[src/rtl/ms_timeout_timer.sv]
// rtl/ms_timeout_timer.sv - millisecond timeout timer driven by the sideband ms divider
//
// Purpose: detects rising edges of the divided ms_clk in the sb_clk domain and
// counts whole milliseconds after a start request. When the elapsed count
// reaches the sampled timeout it raises a one-cycle timeout pulse and a sticky
// expired flag.
//
// Build option: MS_TIMER_AUTO_RELOAD_EN selects periodic mode. On expiry the
// count returns to 0 and the timer keeps running. A timeout of 0 is still
// one-shot. Without the macro the timer is one-shot.
//
// Ports:
//   sb_clk      sideband clock, all logic on the rising edge
//   rst         asynchronous active-high reset
//   ms_clk      divided ms clock, a register output in the sb_clk domain
//   start       pulse: sample timeout_val, clear elapsed, arm
//   stop        pulse: abort, clear expired, go idle
//   timeout_val timeout in ms, sampled only with start
//   busy        high while counting
//   timeout     one-cycle pulse on expiry
//   expired     sticky expiry flag
//   elapsed     ms ticks counted since the last start
module ms_timeout_timer #(
  parameter int CNT_W = 8
) (
  input  logic             sb_clk,
  input  logic             rst,
  input  logic             ms_clk,
  input  logic             start,
  input  logic             stop,
  input  logic [CNT_W-1:0] timeout_val,
  output logic             busy,
  output logic             timeout,
  output logic             expired,
  output logic [CNT_W-1:0] elapsed
);

`ifdef MS_TIMER_AUTO_RELOAD_EN
  localparam bit AUTO_RELOAD = 1'b1;
`else
  localparam bit AUTO_RELOAD = 1'b0;
`endif

  typedef enum logic [1:0] {
    IDLE = 2'd0,
    RUN  = 2'd1,
    DONE = 2'd2
  } state_t;

  state_t           state;
  state_t           state_nxt;
  logic             ms_clk_d;
  logic             tick;
  logic [CNT_W-1:0] target;
  logic [CNT_W-1:0] target_nxt;
  logic [CNT_W-1:0] elapsed_nxt;
  logic [CNT_W-1:0] elapsed_inc;
  logic             timeout_nxt;
  logic             expired_nxt;

  // ms_clk already comes from a register in this domain, so one delay stage
  // is enough for edge detection.
  assign tick        = ms_clk & ~ms_clk_d;
  assign elapsed_inc = elapsed + 1'b1;
  assign busy        = (state == RUN);

  always_ff @(posedge sb_clk or posedge rst) begin
    if (rst) begin
      state    <= IDLE;
      ms_clk_d <= 1'b0;
      target   <= '0;
      elapsed  <= '0;
      timeout  <= 1'b0;
      expired  <= 1'b0;
    end else begin
      state    <= state_nxt;
      ms_clk_d <= ms_clk;
      target   <= target_nxt;
      elapsed  <= elapsed_nxt;
      timeout  <= timeout_nxt;
      expired  <= expired_nxt;
    end
  end

  // stop beats start, and start beats tick. A tick that coincides with a
  // restart is dropped because start clears the count.
  always_comb begin
    state_nxt   = state;
    target_nxt  = target;
    elapsed_nxt = elapsed;
    timeout_nxt = 1'b0;
    expired_nxt = expired;

    if (stop) begin
      state_nxt   = IDLE;
      expired_nxt = 1'b0;
    end else if (start) begin
      state_nxt   = RUN;
      target_nxt  = timeout_val;
      elapsed_nxt = '0;
      expired_nxt = 1'b0;
    end else begin
      case (state)
        RUN: begin
          if (target == '0) begin
            // A zero timeout expires on the first cycle of RUN without
            // waiting for a tick. It is one-shot even in periodic mode.
            timeout_nxt = 1'b1;
            expired_nxt = 1'b1;
            state_nxt   = DONE;
          end else if (tick) begin
            elapsed_nxt = elapsed_inc;
            if (elapsed_inc == target) begin
              timeout_nxt = 1'b1;
              expired_nxt = 1'b1;
              if (AUTO_RELOAD) begin
                elapsed_nxt = '0;
              end else begin
                state_nxt = DONE;
              end
            end
          end
        end
        default: begin
        end
      endcase
    end
  end

endmodule

[config.mk]
export PLATFORM = ihp-sg13g2
export DESIGN_NAME = ms_timeout_timer
export DESIGN_NICKNAME = d
export VERILOG_FILES = /design/src/rtl/ms_timeout_timer.sv
export SDC_FILE = /design/constraint.sdc
export NUM_CORES = 1
export LEC_CHECK = 0
export BUFFER_PORTS_ARGS = -buffer_cell sg13g2_buf_2
export CAP_MARGIN = 15
export CORE_UTILIZATION = 50
export DETAILED_ROUTE_END_ITERATION = 7
export PLACE_DENSITY_LB_ADDON = 0.15
export RECOVER_POWER = 100
export SYNTH_ARGS = -nofsm -noshare
export SYNTH_HDL_FRONTEND = slang
export SYNTH_SLANG_ARGS = --single-unit
[constraint.sdc]
create_clock -name sb_clk -period 2.35 [get_ports sb_clk]
set_input_delay 0.235 -clock sb_clk [delete_from_list [all_inputs] [get_ports sb_clk]]
set_output_delay 0.235 -clock sb_clk [all_outputs]
set_load 0.03 [all_outputs]
==> out/results.ini, run 1 <==
[layout]
drive_gt1_share_pct=11.1
fill_cells=218
area_growth_pct=11.9
mostFrequentLayoutCells=dfrbpq_1 (20), buf_1 (19), buf_2 (15)
antenna_cells=0
stdcell_area_um2=2250
finalNetCount=159
final_common_cell=dfrbpq_1

[sta]
slew_headroom_pct=86.1
setup_violations=0
drv_fanout=0
drv_slew=0
hold_viol_final=0
max_freq_mhz=692
tns_ns=0
post-route-min-period_ns=1.45
clock_skew_ns=0.00740
setup_ws_ns=0.905
tightest_slew_ns=0.348
min_period_over_period_pct=61.5
rsz0062_at_grt=no

[power_and_ir_drop]
p_int_w=0.000561
sequentialPowerShare_pct=73.6
power_w=0.000677
sw_frac_of_total_pct=17.1
clockPowerShare_pct=16.6
comb_power_share_pct=9.7
cellPowerDensity_nw_per_um2=301
power_switching_w=0.000116
vdd_drop_max_mv=2.21
p_leak_nw=105

[job]
drv_cap=0

[worst_setup_path]
cp_top_family=simple AND/OR/NAND/NOR gates
crit_top_cell=o21ai_1
startpoint_type=flop
crit-reg2reg-launch=elapsed[3]
r2r_setup_slack_ns=0.90
crit_chain=nand4_1, nor4_1, o21ai_1, o21ai_1, nand3_1, a21o_1
end_kind=flop
r2r_cells=6
slowest_delay_ns=0.32
cp_slowest_cell=nand4_1
worstPathArrival_ns=1.53
worst_ep_required_time_ns=2.43
path_buf_inv=0
r2r-end=state[0]
cp_max_fo=8
crit_type=reg2reg

[floorplan]
core_area_um2=3800
die_w_um=98.4
die_h_um=98.4
tap_cells=0
initial_utilization_pct=52.9
dieArea_um2=9680
rows=16
ios=24

[clock_tree]
ctsResizeCount=0
clk_pin_slew_ns=0.06
cts_setup_buffers=0
htree_num_levels=2
clock_latency_ns=0.20
cts.sinks=20
cts_buffers=5
cts_hold_buf=0
clockRootBuffer=buf_2
cts_tree=done
clock_path_buffers=2

[global_route]
first_global_vias=919
grt_overflow_total=0
track_usage_pct=5.63
grt_pass1_wl_mm=5.72
grt_start_max_net_pins=9
antenna_found_initial=0

[yosys]
netlist.area_leader.share_pct=48.7
synth_area_per_cell_um2=17.8
synth-seq-cells=20
yosysSeqAreaShare_pct=48.7
synth_flop_cell=dfrbpq_1
ys_types=26
syn-num-nets=126
yosysTopAreaCell=dfrbpq_1
yosys_warnings=1
syn_area_um2=2010
syn_inst=113
ys_top_cells_by_area=dfrbpq_1 (49%), mux2_1 (9.0%), o21ai_1 (5.9%), xnor2_1 (5.8%), nor4_1 (2.7%)

[min_path]
hp-start=ms_clk
hp-class=in2reg
hold-path-endpoint=ms_clk_d
min_path_cells=1

[route]
dr.pass1.iters=4
avgViaCountPerCell=6.09
wl_per_cell_um=24.8
drt_wl_total_mm=3.57
vias=877
drc_errors=0
first_iter_violations=58
ant_nets=0

[run_status]
status=completed

[placed_design]
place_area_um2=2240
place.gp.congestion=0.480
dpl.hpwl_mm=2.84
portBuffers=23
dp_slack_ns=0.980

## worst max-delay path by stage
stage | slack, ns | to | start | cells past startpoint
6_report | 0.90 | state[0] | elapsed[3] | 6
3_3_place_gp | 1.05 | state[0] | elapsed[1] | 6
5_1_grt | 0.74 | state[0] | elapsed[3] | 6
2_1_floorplan | 1.03 | state[0] | elapsed[3] | 6
3_5_place_dp | 0.98 | state[0] | elapsed[2] | 6
4_1_cts | 0.95 | state[0] | elapsed[2] | 6
## flip-flops by register name, summed over array words and instances, names as in the netlist
signal    count
expired       1
ms_clk_d      1
state         1
target        8
elapsed       8
timeout       1
## logic make-up (layout without fill, tap and decap cells)
family	count (synthesis)	count (layout)	share of synthesized area [%]
XOR/XNOR	11	11	7.94
flip-flops	20	20	48.7
AO/OA/AOI/OAI	19	19	9.39
AND/OR/NAND/NOR	47	47	22.9
multiplexers	10	10	9.03
buffers and inverters	6	37	1.99
## cell type report
cell class	count	area, um^2	area share [%]
inverters	3	16.3	0.726
flip-flops and latches	20	980	43.5
multi-input cells	87	980	43.5
repair buffers	29	229	10.2
clock buffers	5	45.4	2.02
## routing by layer
metal / global-route usage, % / wire length (um) / up-vias / share of wire [%]
Metal1: - / - / 479 / -
Metal2: 14.0 / 1910 / 388 / 54
Metal3: 9.13 / 1610 / 10 / 45
Metal4: 0 / 43 / 0 / 1.2
Metal5: 0 / 0 / - / 0
## power groups by stage
stage	clock (W)	combinational, W	sequential [W]
finish	0.000112	0.0000660	0.000498
global route	0.000130	0.0000728	0.000501
CTS	0.000114	0.0000675	0.000499
detailed placement	0	0.0000673	0.000506
global placement	0	0.0000652	0.000505
floorplan	0	0.0000472	0.000502
## per-stage QoR
stage	instances	util [%]	hold WS [ns]
detailed placement	139	58.9	0.309
floorplan	113	-	0.267
global route	144	59.2	0.102
global placement	139	58.9	0.298
CTS	144	60.1	0.131
finish	144	59.2	0.138
## synthesized netlist by cell type (4+ instances only)
master    instances
nor4_1            5
mux2_1           10
dfrbpq_1         20
o21ai_1          13
nand2_1           6
and2_1            5
nand2b_1          6
xnor2_1           8
nor2b_1           4
nor2_1            7
Note: power is estimated with default switching activity, not from simulation.
==> run 2, diff against run 1 <==
--- a/config.mk
+++ b/config.mk
@@ -7,7 +7,7 @@
 export LEC_CHECK = 0
 export BUFFER_PORTS_ARGS = -buffer_cell sg13g2_buf_2
 export CAP_MARGIN = 15
-export CORE_UTILIZATION = 50
+export CORE_UTILIZATION = 49
 export DETAILED_ROUTE_END_ITERATION = 7
 export PLACE_DENSITY_LB_ADDON = 0.15
 export RECOVER_POWER = 100
==> constraint.sdc (replaced) <==
create_clock -name sb_clk -period 1.2 [get_ports sb_clk]
set_input_delay 0.12 -clock sb_clk [delete_from_list [all_inputs] [get_ports sb_clk]]
set_output_delay 0.12 -clock sb_clk [all_outputs]
set_load 0.03 [all_outputs]
==> out/results.ini, run 2 (synthesis gave the netlist of run 1 again) <==
[run_status]
status=completed

[worst_setup_path]
worst_ep_required_time_ns=1.30
crit_type=reg2reg
crit_top_cell=o21ai_1
cp_max_fo=6
r2r_setup_slack_ns=0.02
cp_slowest_cell=dfrbpq_2
r2r_cells=7
r2r-end=state[0]
crit_chain=nand4_1, buf_2, nor4_2, o21ai_1, o21ai_1, nand3_1, a21o_1
cp_top_family=compound AO/OA/AOI/OAI gates
end_kind=flop
startpoint_type=flop
path_buf_inv=1
worstPathArrival_ns=1.28
slowest_delay_ns=0.23
crit-reg2reg-launch=elapsed[0]

[clock_tree]
clock_latency_ns=0.20
cts_buffers=5
htree_num_levels=2
clock_path_buffers=2
clockRootBuffer=buf_2
cts_tree=done
cts.sinks=20
clk_pin_slew_ns=0.07

[placed_design]
numPlacedInstances=149
dpl.hpwl_mm=2.97
place.gp.congestion=0.497
dp_slack_ns=-0.00738
place_area_um2=2340
portBuffers=23

[sta]
clock_skew_ns=0.00827
drv_slew=0
setup_ws_ns=0.0171
max_freq_mhz=845
rsz0062_at_grt=yes
hold_viol_final=0
slew_headroom_pct=90.5
drv_fanout=0
post-route-min-period_ns=1.18
setup_violations=0
tightest_slew_ns=0.239
min_period_over_period_pct=98.6
whs_ns=0.107

[route]
drc_errors=0
avgViaCountPerCell=5.88
vias=993
dr.pass1.iters=4
first_iter_violations=67
ant_nets=0
wl_per_cell_um=22.8
drt_wl_total_mm=3.85

[global_route]
grt_overflow_total=0
track_usage_pct=5.80
grt_start_max_net_pins=9
grt_pass1_wl_mm=6.00
first_global_vias=974
antenna_found_initial=0

[min_path]
hp-class=in2reg
hold-path-endpoint=target[0]
hp-start=timeout_val[0]
min_path_cells=2

[power_and_ir_drop]
power_w=0.00139
vdd_drop_max_mv=4.66
p_leak_nw=94.7
cellPowerDensity_nw_per_um2=549

[layout]
final_common_cell=buf_1
fill_cells=201
finalNetCount=181
stdcell_area_um2=2530
area_growth_pct=25.7
antenna_cells=0
reg.largest.list=elapsed: 8 flops, target: 8 flops
stdcell_count=169
drive_gt1_share_pct=24.3
mostFrequentLayoutCells=buf_1 (31), buf_2 (26), o21ai_1 (13), dfrbpq_1 (13), mux2_1 (10)

[floorplan]
initial_utilization_pct=52.5
dieArea_um2=9810
die_h_um=99.1
core_area_um2=3830
tap_cells=0
die_w_um=99.1
ios=24
rows=16

[job]
drv_cap=0

run 2: per-layer routing:
metal	vias to the layer above	track usage, %	part of all wire [%]	wire length (um)
Metal3	28	9.16	42	1600
Metal5	-	0	0	0
Metal4	0	0	3.9	149
Metal2	439	14.7	54	2090
Metal1	526	-	-	-
run 2: cell type report:
type	instances	area [um^2]	area share, %
Clock buffer	8	67.1	2.66
Inverter	3	16.3	0.646
Multi-Input combinational cell	87	1020	40.3
Sequential cell	20	992	39.3
Timing Repair Buffer	51	434	17.2
run 2: report_power, final:
part	internal (W)	total, W	switching [W]
clock	0.000111	0.000261	0.000151
combinational	0.0000848	0.000153	0.0000680
sequential	0.000946	0.000974	0.0000284
run 2: worst reg2reg max path: stages (launching register included):
cell      delay [ns]
dfrbpq_2        0.23
nand4_1         0.12
buf_2           0.13
nor4_2          0.11
o21ai_1         0.09
o21ai_1         0.14
nand3_1         0.12
a21o_1          0.14
run 2: repair_timing:
item                       CTS  global route
pin swaps                    2             7
hold buffers                 0             1
hold endpoints to repair     0             1
gates cloned                 0             0
gates resized for setup      4             6
setup endpoints to repair    3            11
setup buffers                0            11
run 2: worst max path at each step:
stage / start / endpoint / slack [ns] / depth (start not counted)
after global placement: target[2] / elapsed[2] / 0.03 / 5
after detailed placement: elapsed[1] / state[0] / -0.007 / 6
final: elapsed[0] / state[0] / 0.02 / 7
after floorplan: elapsed[0] / state[0] / -0.02 / 6
after global routing: elapsed[0] / state[0] / -0.09 / 7
after CTS: elapsed[0] / state[0] / 0.0006 / 7
run 2: metrics by stage:
stage | setup TNS [ns] | utilization (%)
2_1_floorplan | -0.0232 | -
6_report | 0 | 66.0
3_3_place_gp | 0 | 60.9
5_1_grt | -0.295 | 66.0
3_5_place_dp | -0.00738 | 60.9
4_1_cts | 0 | 63.1
==> run 3, diff against run 2 <==
--- a/config.mk
+++ b/config.mk
@@ -7,7 +7,7 @@
 export LEC_CHECK = 0
 export BUFFER_PORTS_ARGS = -buffer_cell sg13g2_buf_2
 export CAP_MARGIN = 15
-export CORE_UTILIZATION = 49
+export CORE_UTILIZATION = 46
 export DETAILED_ROUTE_END_ITERATION = 7
 export PLACE_DENSITY_LB_ADDON = 0.15
 export RECOVER_POWER = 100
==> constraint.sdc (replaced) <==
create_clock -name sb_clk -period 1.5 [get_ports sb_clk]
set_input_delay 0.15 -clock sb_clk [delete_from_list [all_inputs] [get_ports sb_clk]]
set_output_delay 0.15 -clock sb_clk [all_outputs]
set_load 0.03 [all_outputs]
==> out/results.ini, run 3 (synthesis gave the netlist of run 1 again) <==
[worst_setup_path]
slowest_delay_ns=0.27
crit_cells=6
worst_ep_required_time_ns=1.59
r2r_setup_slack_ns=0.20
crit_chain=and3_1, a21oi_1, nor4_1, a21o_1, nand3_1, a21o_1
cp-endpoint=state[0]
r2r-end=state[0]
end_kind=flop
cp_top_family=simple AND/OR/NAND/NOR gates
cp_slowest_cell=dfrbpq_1
crit_top_cell=a21o_1
crit_type=reg2reg
cp-startpoint=elapsed[2]
startpoint_type=flop
r2r_cells=6
worstPathArrival_ns=1.40
crit-reg2reg-launch=elapsed[2]
cp_max_fo=8
path_buf_inv=0

[global_route]
grt_overflow_total=0
first_global_vias=962
track_usage_pct=5.29
grt_start_max_net_pins=9
antenna_found_initial=0
grt_pass1_wl_mm=5.97

[power_and_ir_drop]
sequentialPowerShare_pct=73.5
vdd_drop_max_mv=2.52
cellPowerDensity_nw_per_um2=465
clockPowerShare_pct=16.7
p_leak_nw=130
power_w=0.00106
p_int_w=0.000879
comb_power_share_pct=9.8
power_switching_w=0.000182
sw_frac_of_total_pct=17.2

[clock_tree]
cts.sinks=20
clock_path_buffers=2
clk_pin_slew_ns=0.07
htree_num_levels=2
clockRootBuffer=buf_2
cts_tree=done
clock_latency_ns=0.20
ctsResizeCount=0
cts_buffers=5

[route]
drc_errors=0
first_iter_violations=41
ant_nets=0
wl_per_cell_um=24.8
avgViaCountPerCell=6.09
vias=889
drt_wl_total_mm=3.62
dr.pass1.iters=4

[sta]
clock_skew_ns=0.00985
setup_violations=0
drv_slew=0
drv_fanout=0
hold_viol_final=0
slew_headroom_pct=84.7
min_period_over_period_pct=86.9
max_freq_mhz=767
tightest_slew_ns=0.384
whs_ns=0.0539
tns_ns=0
post-route-min-period_ns=1.30
rsz0062_at_grt=no

[min_path]
hp-class=in2reg

[floorplan]
dieArea_um2=10200
core_area_um2=4230
ios=24
initial_utilization_pct=47.6
tap_cells=0
die_w_um=101
die_h_um=101
rows=17

[layout]
finalNetCount=161
antenna_cells=0
drive_gt1_share_pct=12.3
reg.largest.list=elapsed: 8 flops, target: 8 flops
mostFrequentLayoutCells=dfrbpq_1 (20), buf_1 (20), buf_2 (15)
final_util_pct=54.0
area_growth_pct=13.5
fill_cells=250

[placed_design]
portBuffers=23
dpl.hpwl_mm=2.81
place.gp.congestion=0.477

[run_status]
status=completed

[job]
drv_cap=0

==> run 3: changes by cell type in the layout (fill, tap and decap cells not counted), moves of 2 or more <==
cell	change
dfrbpq_1	+7
nor4_1	+2
dfrbpq_2	-7
buf_2	-11
buf_1	-11
nor4_2	-2
==> run 3: layer usage <==
layer / vias to the layer above / routed length (um) / GRT usage (%)
Metal1: 481 / - / -
Metal2: 400 / 1970 / 13.3
Metal3: 8 / 1610 / 8.47
Metal4: 0 / 43 / 0
Metal5: - / 0 / 0
==> run 3: stage by stage <==
step	setup WS, ns	cells	area (um^2)
after floorplan	0.181	113	2010
after global placement	0.211	140	2250
after detailed placement	0.131	140	2250
after CTS	0.131	145	2290
after global routing	0.0852	146	2280
final	0.197	146	2280
==> run 3: worst reg2reg max path: stages, from the launching register on <==
cell and delay, ns:
dfrbpq_1 0.27, and3_1 0.26, a21oi_1 0.10, nor4_1 0.19, a21o_1 0.17, nand3_1 0.09, a21o_1 0.12
==> run 3: cell type report <==
type / instances / area [um^2] / area share (%)
Timing Repair Buffer: 31 / 250 / 11.0
Sequential cell: 20 / 980 / 42.9
Clock buffer: 5 / 45.4 / 1.99
Multi-Input combinational cell: 87 / 991 / 43.4
Inverter: 3 / 16.3 / 0.715
==> run 3: worst min-delay path by stage <==
stage,start,to,slack [ns],depth (start not counted)
finish,ms_clk,ms_clk_d,0.05,1
global route,ms_clk,ms_clk_d,0.02,1
CTS,ms_clk,ms_clk_d,0.04,1
detailed placement,ms_clk,ms_clk_d,0.25,1
global placement,ms_clk,ms_clk_d,0.25,1
floorplan,ms_clk,ms_clk_d,0.18,0
==> run 3: timing repair <==
action	CTS	global route
setup buffers	0	1
hold buffers	0	0
endpoints found under the setup margin	0	1
==> run 3: power groups by stage <==
stage	Combinational (W)	Clock, W	Sequential [W]
detailed placement	0.000105	0	0.000792
CTS	0.000106	0.000186	0.000780
global route	0.000114	0.000208	0.000783
floorplan	0.0000740	0	0.000786
finish	0.000104	0.000177	0.000780
global placement	0.000103	0	0.000791
